## src/rtl/ps2_key_decoder.sv

```systemverilog
// PS/2 set-2 scan-code parser: turns make/break byte sequences into held-key levels
// and first-press action pulses for the game control logic.
module ps2_key_decoder #(
  parameter int TIMEOUT_CYCLES = 1000000,
  parameter int TO_W           = 20
) (
  input  logic       clk,
  input  logic       rstn,
  input  logic [7:0] scan_code,
  input  logic       scan_valid,
  output logic       ctrl_up,
  output logic       ctrl_down,
  output logic       ctrl_left,
  output logic       ctrl_right,
  output logic       shooting,
  output logic       enter,
  output logic       bomb
);

  typedef enum logic [1:0] {
    IDLE      = 2'd0,
    BREAK     = 2'd1,
    EXT       = 2'd2,
    EXT_BREAK = 2'd3
  } state_t;

  localparam int K_UP    = 0;
  localparam int K_DOWN  = 1;
  localparam int K_LEFT  = 2;
  localparam int K_RIGHT = 3;
  localparam int K_Z     = 4;
  localparam int K_ENTER = 5;
  localparam int K_X     = 6;

  localparam logic [TO_W-1:0] TO_LAST = TO_W'(TIMEOUT_CYCLES - 1);

  state_t          state_r;
  logic [TO_W-1:0] to_cnt_r;
  logic [6:0]      held_r;
  logic [6:0]      held_nxt_s;
  logic [6:0]      key_s;
  logic            ignore_s;
  logic            is_e0_s;
  logic            is_f0_s;
  logic            make_s;
  logic            brk_s;
  logic            ext_s;
  logic            enter_pulse_s;
  logic            bomb_pulse_s;

  // Classify the incoming byte: line-noise/controller bytes and the two prefixes.
  always_comb begin
    is_e0_s = (scan_code == 8'hE0);
    is_f0_s = (scan_code == 8'hF0);
    case (scan_code)
      8'h00, 8'hAA, 8'hEE, 8'hFA, 8'hFE, 8'hFF: ignore_s = scan_valid;
      default:                                  ignore_s = 1'b0;
    endcase
  end

  // A non-prefix byte completes the pending sequence as a make or a break.
  always_comb begin
    make_s = 1'b0;
    brk_s  = 1'b0;
    ext_s  = 1'b0;
    if (scan_valid && !ignore_s && !is_e0_s && !is_f0_s) begin
      case (state_r)
        IDLE:      make_s = 1'b1;
        EXT:       begin make_s = 1'b1; ext_s = 1'b1; end
        BREAK:     brk_s  = 1'b1;
        EXT_BREAK: begin brk_s = 1'b1; ext_s = 1'b1; end
        default:   make_s = 1'b0;
      endcase
    end else begin
      make_s = 1'b0;
    end
  end

  // Map the completed code to a key; arrows need E0, Enter must not have it.
  always_comb begin
    key_s = 7'b000_0000;
    case (scan_code)
      8'h75:   key_s[K_UP]    = ext_s;
      8'h72:   key_s[K_DOWN]  = ext_s;
      8'h6B:   key_s[K_LEFT]  = ext_s;
      8'h74:   key_s[K_RIGHT] = ext_s;
      8'h1A:   key_s[K_Z]     = 1'b1;
      8'h22:   key_s[K_X]     = 1'b1;
      8'h5A:   key_s[K_ENTER] = ~ext_s;
      default: key_s          = 7'b000_0000;
    endcase
  end

  // Next held-key state and first-press pulses (typematic repeats see the key already held).
  always_comb begin
    if (make_s) begin
      held_nxt_s = held_r | key_s;
    end else if (brk_s) begin
      held_nxt_s = held_r & ~key_s;
    end else begin
      held_nxt_s = held_r;
    end
    enter_pulse_s = make_s & key_s[K_ENTER] & ~held_r[K_ENTER];
    bomb_pulse_s  = make_s & key_s[K_X] & ~held_r[K_X];
  end

  // Parser FSM, stale-prefix timeout, held-key registers and registered outputs.
  always_ff @(posedge clk or negedge rstn) begin
    if (!rstn) begin
      state_r    <= IDLE;
      to_cnt_r   <= '0;
      held_r     <= 7'b000_0000;
      ctrl_up    <= 1'b0;
      ctrl_down  <= 1'b0;
      ctrl_left  <= 1'b0;
      ctrl_right <= 1'b0;
      shooting   <= 1'b0;
      enter      <= 1'b0;
      bomb       <= 1'b0;
    end else begin
      held_r     <= held_nxt_s;
      ctrl_up    <= held_nxt_s[K_UP] & ~held_nxt_s[K_DOWN];
      ctrl_down  <= held_nxt_s[K_DOWN] & ~held_nxt_s[K_UP];
      ctrl_left  <= held_nxt_s[K_LEFT] & ~held_nxt_s[K_RIGHT];
      ctrl_right <= held_nxt_s[K_RIGHT] & ~held_nxt_s[K_LEFT];
      shooting   <= held_nxt_s[K_Z];
      enter      <= enter_pulse_s;
      bomb       <= bomb_pulse_s;

      if (scan_valid) begin
        to_cnt_r <= '0;
        if (ignore_s) begin
          state_r <= IDLE;
        end else begin
          case (state_r)
            IDLE:      state_r <= is_f0_s ? BREAK : (is_e0_s ? EXT : IDLE);
            EXT:       state_r <= is_f0_s ? EXT_BREAK : (is_e0_s ? EXT : IDLE);
            BREAK:     state_r <= is_e0_s ? EXT_BREAK : (is_f0_s ? BREAK : IDLE);
            EXT_BREAK: state_r <= (is_e0_s || is_f0_s) ? EXT_BREAK : IDLE;
            default:   state_r <= IDLE;
          endcase
        end
      end else if (state_r != IDLE) begin
        if (to_cnt_r == TO_LAST) begin
          state_r  <= IDLE;
          to_cnt_r <= '0;
        end else begin
          state_r  <= state_r;
          to_cnt_r <= to_cnt_r + {{(TO_W-1){1'b0}}, 1'b1};
        end
      end else begin
        state_r  <= IDLE;
        to_cnt_r <= '0;
      end
    end
  end

endmodule

```

## config.mk

```make
export PLATFORM = ihp-sg13g2
export DESIGN_NAME = ps2_key_decoder
export DESIGN_NICKNAME = d
export VERILOG_FILES = /design/src/rtl/ps2_key_decoder.sv
export SDC_FILE = /design/constraint.sdc
export NUM_CORES = 1
export LEC_CHECK = 0
export ABC_AREA = 1
export BUFFER_PORTS_ARGS = -buffer_cell sg13g2_buf_2
export CAP_MARGIN = 20
export CORE_MARGIN = 18
export CORE_UTILIZATION = 55
export CTS_BUF_LIST = sg13g2_buf_8
export CTS_CLUSTER_DIAMETER = 100
export DETAILED_ROUTE_END_ITERATION = 10
export PLACE_DENSITY = 0.78
export SETUP_SLACK_MARGIN = 0.5
export SLEW_MARGIN = 20
export SYNTH_ARGS = -nofsm -noshare
export SYNTH_HDL_FRONTEND = slang
export SYNTH_SLANG_ARGS = --single-unit
```

## constraint.sdc

```tcl
create_clock -name clk -period 2.1 [get_ports clk]
set_input_delay 0.105 -clock clk [delete_from_list [all_inputs] [get_ports clk]]
set_output_delay 0.105 -clock clk [all_outputs]
set_load 0.01 [all_outputs]
```

## Yosys cells after proc, flatten, opt, wreduce, memory -nomap -nowiden

Index checks and enable logic that the tools add are counted.

| cells by class | value |
|---|---|
| mux-type cells | 30 |
| bitwise gates (word level) | 18 |
| add/subtract/negate cells | 1 |
| equality and inequality tests | 19 |
| reductions and logical operators | 15 |

Operators with widths:

| cell | number |
|---|---|
| $mux W20 | 3 |
| $eq A8 B8 Y1 const B | 7 |
| $eq A8 B7 Y1 const B | 5 |
| $add A20 B1 Y20 const B | 1 |
| $eq A20 B20 Y1 const B | 1 |
| $mux W2 | 9 |
| $mux W1 | 15 |
| $mux W7 | 2 |
| $and A1 B1 Y1 | 8 |
| $eq A8 B5 Y1 const B | 1 |
| $eq A8 B6 Y1 const B | 1 |
| $logic_not A8 Y1 | 1 |
| $pmux W2 S4 | 1 |
| $and A7 B7 Y7 | 1 |
| $not A1 Y1 | 7 |
| $not A7 Y7 | 1 |
| $or A7 B7 Y7 | 1 |
| $reduce_or A2 Y1 | 3 |
| $reduce_or A6 Y1 | 1 |
| $eq A2 B2 Y1 const B | 2 |
| $reduce_bool A2 Y1 | 2 |
| $logic_and A1 B1 Y1 | 3 |
| $logic_not A1 Y1 | 3 |
| $ne A3 B2 Y1 const B | 1 |
| 3 further kinds | 3 |

| storage, ports and cells | value |
|---|---|
| bits in registers | 36 |
| logic and storage cells | 94 |
| output and inout bits | 7 |

## Longest topological paths before layout

Gate-level depths: netlist of the first run.

| depth | value |
|---|---|
| depth in word-level cells | 16 |
| depth in mapped cells | 13 |
| depth with buffers taken out | 13 |

## Worst setup path before layout of the first run

OpenSTA, ideal clock, no wires.

| timing path | value |
|---|---|
| path kind | register to register |
| start | reg to_cnt_r[0] |
| end | reg to_cnt_r[18] |
| path buffers | 0 |
| data required time | 1982 ps |
| stages on the path, launching flop included | 12 |
| clock period less this slack | 1549 ps |
| arrival | 1431 ps |
| path slack | 551 ps |
| cell sequence | dfrbpq_1 -> nand2_2 -> nor3_2 -> nand4_1 -> nor3_2 -> nand3_1 -> nor3_2 -> nand3_1 -> nor3_2 -> and2_1 -> nor2_1 -> nor2_2 |

| on the way | value |
|---|---|
| word-level cells in the longest chain between the ends | 4 |

RTL lines:

| item | RTL line | text |
|---|---|---|
| start: declaration | 38 | `logic [TO_W-1:0] to_cnt_r;` |
| start signal: assignment | 149 | `to_cnt_r <= to_cnt_r + {{(TO_W-1){1'b0}}, 1'b1};` |
| $add A20 B1 Y20 / $eq A20 B20 Y1 (equally long branches) | 149, 144 |  |
| $mux W20 * | 144 | `if (to_cnt_r == TO_LAST) begin` |
| $mux W20 * | 143 | `end else if (state_r != IDLE) begin` |
| $mux W20 * | 130 | `if (scan_valid) begin` |

Every way passes the cells marked *; elsewhere a longest branch is shown, timed or not.
A chain may end at the register's enable or synchronous reset.

## Worst setup path after layout of the first run

Same ends and word-level chain as after synthesis.

==> run summary, run 1 <==
- worst-case vdd ir drop: 0.00229 V
- combined area of all synthesized cells: 0.00305 mm²
- number of antenna-violating nets in the routed design: 0
- per-cell via count in the routed design: 6.01
- Worst Setup End Kind: flip-flop
- total number of placement rows: 19
- type of the worst min-delay path: input pin to asynchronous set/reset pin
- PD cells: 393 mW/mm²
- GRT overflow: 0
- setup TNS: 0 ps
- Fillers: 240
- via count of the first global-routing pass: 1503
- worst clock skew: 3.00 ps
- maximum number of pins on one net before global-route repair: 9
- biggest cell delay along the critical path: 190 ps
- Buffers on Ports: 17
- count of maximum capacitance violations: 0
- measured slew at the worst slew-check pin: 253 ps
- routed via count: 1551
- finished layout cell area: 0.00370 mm²
- leakage power total: 121 nW
- Iteration-0 DRC Markers: 72
- number of detailed-route iterations in the first pass: 4
- sink count of the clock tree: 35
- source of the critical timing path: to_cnt_r[0]$_DFF_PN0_
- status: complete, no violations
- Clock Tree Buf Depth: 2
- synthesized area divided by synthesized cell count: 15.5 µm²
- maximum clock frequency: 603 MHz
- period utilisation layout: 0.789
- most common cell after layout, fill and taps aside: sg13g2_nor2_1
- Metal2 layer wirelength in the final routing: 2900 µm
- utilization after layout: 0.697
- Starting Density: 0.574
- post-synthesis instance total: 197
- crit path max fanout: 5
- cell at the slowest stage of the critical path: sg13g2_dfrbpq_2
- number of buffers added to fix hold violations after cts: 0
- Core Footprint: 0.00531 mm²
- DPL Wire Length: 3590 µm
- wire per inst: 20.5 µm
- horizontal die dimension: 110 µm
- Top cell by count, worst path: sg13g2_nor3_2
- Critical Path RT: 2150 ps
- wire length on Metal3: 2170 µm
- list of cells traversed by the critical path: nand2_2 > nor3_2 > nand4_1 > buf_1 > nor3_2 > nand3_1 > nor3_2 > nand3_1 > nor3_2 > and2_1 > nor2_1 > nor2_2
- category of the worst setup path launch point: flip-flop
- clock-pin slew on the worst setup and hold paths: 30 ps
- origin of the critical flop-to-flop path: to_cnt_r[0]$_DFF_PN0_
- total length of routed Metal4 wires: 212 µm
- Antenna diodes: 0
- unrepaired setup endpoints after global routing: true
- H-tree level count: 3
- number of primary I/O pins: 18
- arrival time reported for the critical path endpoint: 1710 ps
- proportion of layout cells with a drive suffix above 1: 0.178
- register area share after synthesis: 0.563
- final worst path period need: 1660 ps
- syn nets: 208
- global-route wire length before repair: 8830 µm
- CTS Root Cell: sg13g2_buf_8
- Die Y: 110 µm
- synth unique cells: 20
- cts bufs inserted: 9
- final number of setup-violating endpoints: 0
- clock latency on the worst-skew pair: 170 ps
- initial antenna violation count: 0
- die area: 0.0122 mm²
- count of final hold-check violations: 0
- TAP cells: 0
- synthesis-to-layout area growth: 21.4%
- Slew headroom: 0.899
- TritonCTS clock tree: done
- DRC violation count after routing: 0
- Post-Place Cell Area: 0.00324 mm²
- number of register bits inferred by synthesis: 35
- wire length reported by the detailed router: 5280 µm
- Synth Warn #: 1
- number of max-fanout violations in the final report: 0
- Global Route Usage Sum: 0.0662
- number of nets in the finished design: 266
- routability congestion estimate from global placement: 0.471
- most frequent cells in the layout: sg13g2_nor2_1 (36), sg13g2_inv_1 (35), sg13g2_dfrbpq_1 (33), sg13g2_buf_1 (29), sg13g2_buf_2 (20)
- number of pins exceeding their max-slew limit in the final report: 0
- highest routing layer actually used: Metal4
- critical path class: flip-flop to flip-flop
[path summary, 6_finish.rpt]
path | end | slack [ps] | cells after the start
min in group clk | enter$_DFF_PN0_ | 200 | 4
hold / removal | ctrl_down$_DFF_PN0_ | 120 | 1
setup reg to reg | to_cnt_r[18]$_DFF_PN0_ | 440 | 12
setup / recovery | to_cnt_r[18]$_DFF_PN0_ | 440 | 12
max in group asynchronous | state_r[0]$_DFFE_PN0P_ | 1310 | 4
hold reg to reg | enter$_DFF_PN0_ | 260 | 1
[layer usage]
layer / GRT usage / up-vias
Metal4: 0 / 0
Metal1: - / 799
Metal2: 0.185 / 700
Metal5: 0 / -
Metal3: 0.0925 / 52
[power breakdown]
part	internal [W]	switching [W]
clock network	0.000321	0.000187
registers	0.000909	0.00000136
logic	0.0000119	0.0000232
[cell families after synthesis]
kind of cell / Yosys count / synth area share
simple gates: 114 / 0.331
flops: 35 / 0.563
buf+inv: 34 / 0.0619
compound gates: 13 / 0.0387
mux: 1 / 0.00595
[critical path: cells and delay by family, from the launching register on]
| family | cells | cell delay, ps |
|---|---|---|
| flip-flops | 1 | 190 |
| buffers and inverters | 1 | 120 |
| AND/OR/NAND/NOR | 11 | 1230 |
[repair_timing]
item	CTS	global route
pin swaps	7	8
setup endpoints to repair	4	9
hold endpoints to repair	0	0
gates resized for setup	3	9
setup buffers	21	4
[final cells by class]
| class | instances | area (µm²) | share of cell area |
|---|---|---|---|
| flip-flops and latches | 35 | 1720 | 0.464 |
| multi-input cells | 128 | 1170 | 0.317 |
| repair buffers | 49 | 392 | 0.106 |
| clock buffers | 9 | 212 | 0.0574 |
| inverters | 32 | 178 | 0.0480 |
| clock inverters | 5 | 27.2 | 0.00735 |
[through the flow]
stage / hold slack (ps) / setup WS [ps] / power (W) / instances
3_5_place_dp: 249 / 297 / 0.000953 / 219
2_1_floorplan: 202 / 551 / 0.000930 / 197
5_1_grt: 121 / 296 / 0.00149 / 258
6_report: 123 / 443 / 0.00145 / 258
3_3_place_gp: 249 / 426 / 0.000951 / 219
4_1_cts: 116 / 467 / 0.00146 / 254
[synth_stat cells]
library cell | number | area share
sg13g2_nor3_1 | 22 | 0.065
sg13g2_dfrbpq_1 | 35 | 0.56
sg13g2_nor2b_1 | 3 | 0.0089
sg13g2_nor3_2 | 4 | 0.021
sg13g2_nand2b_1 | 1 | 0.0030
sg13g2_o21ai_1 | 9 | 0.027
sg13g2_and2_1 | 2 | 0.0060
sg13g2_nor4_1 | 5 | 0.018
sg13g2_nor2_1 | 38 | 0.090
sg13g2_nand2b_2 | 1 | 0.0048
sg13g2_nand2_2 | 2 | 0.0071
sg13g2_nand3_1 | 12 | 0.036
sg13g2_nand3b_1 | 2 | 0.0083
sg13g2_nand2_1 | 14 | 0.033
sg13g2_a21oi_1 | 4 | 0.012
sg13g2_nor2_2 | 1 | 0.0036
sg13g2_nand4_1 | 7 | 0.025
sg13g2_mux2_1 | 1 | 0.0060
sg13g2_buf_1 | 2 | 0.0048
sg13g2_inv_1 | 32 | 0.057
[flip-flops by register name (all words and copies together), names as in the netlist]
register    count
enter           1
ctrl_up         1
ctrl_right      1
bomb            1
ctrl_down       1
state_r         2
ctrl_left       1
held_r          7
to_cnt_r       20
Power figures use the tool's default switching activity.
==> inputs of run 2 (changes only) <==
--- a/config.mk
+++ b/config.mk
@@ -5,15 +5,15 @@
 export SDC_FILE = /design/constraint.sdc
 export NUM_CORES = 1
 export LEC_CHECK = 0
-export ABC_AREA = 1
+export ABC_AREA = 0
 export BUFFER_PORTS_ARGS = -buffer_cell sg13g2_buf_2
 export CAP_MARGIN = 20
 export CORE_MARGIN = 18
-export CORE_UTILIZATION = 55
+export CORE_UTILIZATION = 54
 export CTS_BUF_LIST = sg13g2_buf_8
 export CTS_CLUSTER_DIAMETER = 100
 export DETAILED_ROUTE_END_ITERATION = 10
-export PLACE_DENSITY = 0.78
+export PLACE_DENSITY = 0.79
 export SETUP_SLACK_MARGIN = 0.5
 export SLEW_MARGIN = 20
 export SYNTH_ARGS = -nofsm -noshare
==> constraint.sdc (replaced) <==
create_clock -name clk -period 1.4 [get_ports clk]
set_input_delay 0.07 -clock clk [delete_from_list [all_inputs] [get_ports clk]]
set_output_delay 0.07 -clock clk [all_outputs]
set_load 0.01 [all_outputs]
==> run 2 against run 1 <==
Effect of this change:
- clock skew hardly changed
- cell count is 8.1% higher
- largest power group unchanged
- first-iteration DRC count is 120% higher
- utilization is 2.8 points higher
- highest routed layer unchanged
- clock-buffer cell count stayed put
- setup slack worse by 250 ps
- via count is 11% higher
- worst hold slack worse by 22 ps
- register-to-register slack worse by 250 ps
- clock power is 49% higher
- non-clock buffer count is 29 higher
- critical path type unchanged
==> run summary, run 2 <==
- status: complete, no violations
- category of the worst setup path launch point: flip-flop
- wire length on Metal3: 2570 µm, +19%
- PD cells: 519 mW/mm², +32%
- terminus of the critical flop-to-flop path: to_cnt_r[18]$_DFF_PN0_
- count of maximum capacitance violations: 0, unchanged
- routability congestion estimate from global placement: 0.542, +15%
- largest cells by area after synthesis: sg13g2_dfrbpq_1 (53%), sg13g2_nor2_1 (6.3%), sg13g2_nand4_1 (5.4%)
- Clock Tree Buf Depth: 2, unchanged
- most common cell in the netlist: sg13g2_dfrbpq_1
- most frequent cells in the layout: sg13g2_buf_1 (45), sg13g2_buf_2 (29), sg13g2_nor2_1 (24), sg13g2_dfrbpq_1 (23), sg13g2_nand4_1 (16)
- final worst path period need: 1210 ps, -450 ps
- DPL Wire Length: 4090 µm, +14%
- Antenna diodes: 0, unchanged
- GRT overflow: 0, unchanged
- Global Route Usage Sum: 0.0732, +0.00699
- arrival time reported for the critical path endpoint: 1250 ps, -460 ps
- final instance count without filler cells: 279, +8.1%
- crit path max fanout: 4, -1
- leakage power total: 128 nW, +6.0%
- count of buffering cells on the critical path with inverters included: 2, +1
- number of primary I/O pins: 18, unchanged
- proportion of layout cells with a drive suffix above 1: 0.272, +0.0941
- Most Used Layer, Global Route: Metal2
- total number of placement rows: 20, +1
- register area share after synthesis: 0.529, -0.0331
- origin of the critical flop-to-flop path: to_cnt_r[6]$_DFF_PN0_
- number of detailed-route iterations in the first pass: 4, unchanged
- global-route wire length before repair: 10000 µm, +13%
- terminating pin of the worst hold path: state_r[0]$_DFFE_PN0P_
- type of the worst min-delay path: input pin to flip-flop
- top_reg_cell synth: sg13g2_dfrbpq_1
- worst clock skew: 2.66 ps, -0.340 ps
- minimum hold slack: 101 ps, -22.4 ps
- number of register bits inferred by synthesis: 35, unchanged
- clock latency on the worst-skew pair: 170 ps, about the same
- number of nets in the finished design: 285, +7.1%
- Metal2 track utilization from global routing: 0.190, +0.00566
- total instance count after detailed placement: 216, -1.4%
- per-cell via count in the routed design: 6.15, +2.3%
- Starting Density: 0.558, -0.0164
- H-tree level count: 3, unchanged
- TritonCTS clock tree: done
- crit-path leading delay family: simple AND/OR/NAND/NOR gates
- TAP cells: 0, unchanged
- Critical Path RT: 1450 ps, -700 ps
- sink count of the clock tree: 35, unchanged
- DRC violation count after routing: 0, unchanged
- cts bufs inserted: 9, unchanged
- startpoint of the worst hold path: scan_code[4]
- number of pins exceeding their max-slew limit in the final report: 0, unchanged
- post-synthesis instance total: 191, -3.0%
- period utilisation layout: 0.862, +0.0733
- Metal2 layer wirelength in the final routing: 3430 µm, +18%
- synthesized area divided by synthesized cell count: 17.0 µm², +9.6%
- Final Power: 0.00218 W, +50%
- register bank with the most flops: to_cnt_r
- list of cells traversed by the critical path: nand4_1 > buf_1 > nor3_2 > buf_1 > nand4_1 > xor2_1 > nor2_2
- worst-case vdd ir drop: 0.00381 V, +66%
- number of buffers added to fix hold violations after cts: 0, unchanged
- Core Footprint: 0.00581 mm², +9.4%
- die area: 0.0129 mm², +5.5%
- Slew headroom: 0.905, +0.00576
- combined area of all synthesized cells: 0.00324 mm², +6.3%
- unrepaired setup endpoints after global routing: true
- cell taking the most area after synthesis: sg13g2_dfrbpq_1
- biggest cell delay along the critical path: 210 ps, +20 ps
- initial antenna violation count: 0, unchanged
- maximum number of pins on one net before global-route repair: 9, unchanged
- wire per inst: 23.7 µm, +16%
- Buffers on Ports: 17, unchanged
- source of the critical timing path: to_cnt_r[6]$_DFF_PN0_
- maximum clock frequency: 828 MHz, +37%
- measured slew at the worst slew-check pin: 238 ps, -14.4 ps
- number of stages on the worst hold path: 3
- via count of the first global-routing pass: 1622, +7.9%
- cell at the slowest stage of the critical path: sg13g2_nand4_1
- clock-pin slew on the worst setup and hold paths: 30 ps, about the same
- synthesis-to-layout area growth: 30.0%
- Synth Warn #: 1, unchanged
- CTS Root Cell: sg13g2_buf_8
- Worst Setup End Kind: flip-flop
- most common cell after layout, fill and taps aside: sg13g2_buf_1
- critical path class: flip-flop to flip-flop
- Metal3 track demand over resource in global routing: 0.107, +0.0144
- setup TNS: 0 ps, unchanged
- Die Y: 113 µm, +2.7%
- routed via count: 1715, +11%
- final number of setup-violating endpoints: 0, unchanged
- horizontal die dimension: 113 µm, +2.7%
- Worst R2R Path Depth: 7, -5
- Fillers: 248, +3.3%
- Largest register FFs: 20, unchanged
- instance count on the critical path: 7, -5
- multi-input gate area in the final layout: 0.00151 mm², +29%
- leading registers by flop count: to_cnt_r x20, held_r x7, state_r x2
- total length of routed Metal4 wires: 602 µm, +180%
- area occupied by registers: 0.00174 mm², +1.1%
- list of most frequent post-synthesis cells: sg13g2_dfrbpq_1 (35), sg13g2_nor2_1 (28), sg13g2_nand4_1 (16)
- area fraction of the dominant cell type after synthesis: 0.529, -0.0331
- synth unique cells: 29, +45%
- number of max-fanout violations in the final report: 0, unchanged
- routing usage on Metal4: 0.00642, +0.00642
- Iteration-0 DRC Markers: 159, +120%
- setup slack of the most critical reg-to-reg path: 190 ps, -250 ps
- number of antenna-violating nets in the routed design: 0, unchanged
- count of final hold-check violations: 0, unchanged
- wire length reported by the detailed router: 6600 µm, +25%
- syn nets: 202, -2.9%
## run 2: changes by cell type in the layout (fill, tap and decap cells not counted), sizes merged, moves of 4 or more
cell / change
nand4: +9
xor2: +10
xnor2: +9
nor2: -9
nor3: -20
buf: +29
a21o: +4
nor2b: +7
nand3: -7
inv: -22
## run 2: what timing repair did
action,4_1_cts,5_1_grt
setup buffers,35,12
cloned,0,0
gates resized for setup,23,15
pin swaps,16,16
setup endpoints to repair,30,32
## run 2: worst min-delay path, stage by stage
cell and delay, ps:
sg13g2_buf_2 80, sg13g2_a21oi_2 60, sg13g2_nor2_1 30
## run 2: area by class of cell
| cell class | instances | share of cell area |
|---|---|---|
| Inverter | 8 | 0.0103 |
| Clock buffer | 9 | 0.0504 |
| Multi-Input combinational cell | 142 | 0.359 |
| Sequential cell | 35 | 0.412 |
| Timing Repair Buffer | 78 | 0.158 |
| Clock inverter | 7 | 0.00905 |
## run 2: worst max-delay path by stage
stage	to	slack, ps
6_report	to_cnt_r[18]$_DFF_PN0_	190
5_1_grt	to_cnt_r[18]$_DFF_PN0_	120
4_1_cts	to_cnt_r[16]$_DFF_PN0_	320
3_5_place_dp	to_cnt_r[18]$_DFF_PN0_	160
3_3_place_gp	to_cnt_r[9]$_DFF_PN0_	210
2_1_floorplan	to_cnt_r[18]$_DFF_PN0_	360
## run 2: kinds of logic after synthesis
family,Yosys count,synth area share
flops,35,0.529
compound gates,20,0.0611
mux,1,0.00560
buf+inv,14,0.0297
simple gates,102,0.289
xor+xnor,19,0.0852
## run 2: per-layer routing
layer | part of all wire | vias up
Metal5 | 0 | -
Metal4 | 0.091 | 0
Metal3 | 0.39 | 94
Metal2 | 0.52 | 766
Metal1 | - | 855
## run 2: where the power goes
part | internal (W) | total (W) | switching (W)
sequential | 0.00137 | 0.00137 | 0.00000239
combinational | 0.0000208 | 0.0000565 | 0.0000356
clock | 0.000486 | 0.000759 | 0.000273
## run 2: per-stage QoR
stage           util  cell area (µm²)  setup WS (ps)
2_1_floorplan      -             3250            361
3_3_place_gp   0.595             3450            212
3_5_place_dp   0.595             3450            163
4_1_cts        0.701             4070            317
5_1_grt        0.725             4210            122
6_report       0.725             4210            193
==> inputs of run 3 (changes only) <==
--- a/config.mk
+++ b/config.mk
@@ -8,7 +8,6 @@
 export ABC_AREA = 0
 export BUFFER_PORTS_ARGS = -buffer_cell sg13g2_buf_2
 export CAP_MARGIN = 20
-export CORE_MARGIN = 18
 export CORE_UTILIZATION = 54
 export CTS_BUF_LIST = sg13g2_buf_8
 export CTS_CLUSTER_DIAMETER = 100
==> run 3 against run 2 <==
Effect of this change:
- flip-flop and latch count unchanged
- critical path depth unchanged
- first-iteration DRC count decreased by 10%
- register-to-register slack improved by 90 ps
- die area decreased by 1.8%
==> run summary, run 3 (synthesized netlist as in run 2, its figures left out) <==
- status: complete, no violations
- number of nets in the finished design: 278, -2.5%
- Clock Tree Buf Depth: 2, unchanged
- setup TNS: 0 ps, unchanged
- most frequent cells in the layout: sg13g2_buf_1 (32), sg13g2_buf_2 (28), sg13g2_dfrbpq_1 (24), sg13g2_nor2_1 (17)
- total number of placement rows: 20, unchanged
- source of the critical timing path: to_cnt_r[4]$_DFF_PN0_
- measured slew at the worst slew-check pin: 237 ps, -0.775 ps
- maximum clock frequency: 895 MHz, +8.1%
- maximum number of pins on one net before global-route repair: 9, unchanged
- worst clock skew: 2.68 ps, +0.0220 ps
- proportion of layout cells with a drive suffix above 1: 0.335, +0.0622
- PD cells: 515 mW/mm², -0.74%
- number of primary I/O pins: 18, unchanged
- H-tree level count: 3, unchanged
- arrival time reported for the critical path endpoint: 1170 ps, -80 ps
- count of maximum capacitance violations: 0, unchanged
- utilization after layout: 0.738, +0.0131
- Global Route Usage Sum: 0.0704, -0.00284
- register bank with the most flops: to_cnt_r
- synthesis-to-layout area growth: 32.3%
- number of max-fanout violations in the final report: 0, unchanged
- global-route wire length before repair: 9800 µm, -2.1%
- clock-pin slew on the worst setup and hold paths: 30 ps, about the same
- origin of the critical flop-to-flop path: to_cnt_r[4]$_DFF_PN0_
- startpoint of the worst hold path: scan_code[4]
- Core Footprint: 0.00581 mm², unchanged
- Slew headroom: 0.905, about the same
- category of the worst setup path launch point: flip-flop
- wire length reported by the detailed router: 6410 µm, -2.8%
- Antenna diodes: 0, unchanged
- Worst Setup End Kind: flip-flop
- via count of the first global-routing pass: 1611, -0.68%
- critical path class: flip-flop to flip-flop
- Most Used Layer, Global Route: Metal2
- Die Y: 112 µm, -0.88%
- sink count of the clock tree: 35, unchanged
- Iteration-0 DRC Markers: 143, -10%
- crit path max fanout: 4, unchanged
- number of detailed-route iterations in the first pass: 4, unchanged
- cts bufs inserted: 9, unchanged
- leakage power total: 128 nW, +0.24%
- Starting Density: 0.558, unchanged
- number of antenna-violating nets in the routed design: 0, unchanged
- Largest register FFs: 20, unchanged
- routability congestion estimate from global placement: 0.543, about the same
- Critical Path RT: 1450 ps, about the same
- die area: 0.0126 mm², -1.8%
- wire per inst: 23.6 µm, -0.33%
- routed via count: 1667, -2.8%
- type of the worst min-delay path: input pin to flip-flop
- number of pins exceeding their max-slew limit in the final report: 0, unchanged
- final number of setup-violating endpoints: 0, unchanged
- Metal3 track demand over resource in global routing: 0.102, -0.00520
- period utilisation layout: 0.798, -0.0644
- unrepaired setup endpoints after global routing: true
- clock latency on the worst-skew pair: 170 ps, about the same
- horizontal die dimension: 112 µm, -0.88%
- Fillers: 234, -5.6%
- per-cell via count in the routed design: 6.13, -0.30%
- count of final hold-check violations: 0, unchanged
- leading registers by flop count: to_cnt_r x20, held_r x7, state_r x2
- DPL Wire Length: 3990 µm, -2.4%
- TAP cells: 0, unchanged
- Buffers on Ports: 17, unchanged
- initial antenna violation count: 0, unchanged
- CTS Root Cell: sg13g2_buf_8
- worst-case vdd ir drop: 0.00435 V, +14%
- GRT overflow: 0, unchanged
- routing usage on Metal4: 0.00230, -0.00412
- final worst path period need: 1120 ps, -90.1 ps
- DRC violation count after routing: 0, unchanged
- TritonCTS clock tree: done
- most common cell after layout, fill and taps aside: sg13g2_buf_1
- Metal2 track utilization from global routing: 0.189, -0.00183
[run 3: cell count changes in the layout (fill, tap and decap cells not counted), sizes merged]
| cell | before | now |
|---|---|---|
| buf | 87 | 80 |
[run 3: layer usage]
layer,routed length (µm),share of wire,vias up
Metal1,-,-,842
Metal3,2600,0.41,62
Metal5,0,0,-
Metal2,3460,0.54,763
Metal4,349,0.054,0
[run 3: repair_timing]
action / 4_1_cts / 5_1_grt
hold buffers: 0 / 0
gates cloned: 0 / 0
resized for setup: 20 / 38
setup buffers: 23 / 17
setup endpoints to repair: 30 / 32
pin swaps: 19 / 21
[run 3: area by class of cell]
cell class                 instances  area [µm²]  area share
timing repair buffer              71         709       0.166
clock inverter                     7        38.1     0.00889
multi-input combinational        142        1550       0.361
clock buffer                       9         212      0.0495
inverter                           8        43.5      0.0102
sequential                        35        1730       0.405
[run 3: report_power, final]
part	internal [W]	total, W	switching [W]
clock	0.000486	0.000780	0.000293
sequential	0.00136	0.00137	0.00000317
combinational	0.0000215	0.0000580	0.0000364
total	0.00187	0.00221	0.000333
[run 3: per-stage QoR]
stage	setup WS, ps	std cells	total power [W]	hold slack, ps	area (µm²)
after floorplan	361	191	0.00140	167	3250
after global placement	221	216	0.00143	244	3450
after detailed placement	139	216	0.00143	254	3450
after CTS	293	255	0.00221	116	3980
after global routing	209	272	0.00226	138	4290
final	283	272	0.00221	133	4290
[run 3: worst max-delay path, stage by stage, from the launching register on]
cell	delay [ps]
sg13g2_dfrbpq_2	200
sg13g2_nand4_1	130
sg13g2_buf_4	120
sg13g2_nor3_2	100
sg13g2_buf_2	110
sg13g2_nand4_1	140
sg13g2_xor2_1	150
sg13g2_nor2_2	50
[run 3: worst paths after layout]
check | cells past startpoint | to | slack, ps
max | 7 | to_cnt_r[18]$_DFF_PN0_ | 280
min | 3 | state_r[0]$_DFFE_PN0P_ | 130
max reg2reg | 7 | to_cnt_r[18]$_DFF_PN0_ | 280
min reg2reg | 1 | enter$_DFF_PN0_ | 270
max in group asynchronous | 3 | to_cnt_r[1]$_DFF_PN0_ | 800
min in group asynchronous | 1 | held_r[1]$_DFF_PN0_ | 150
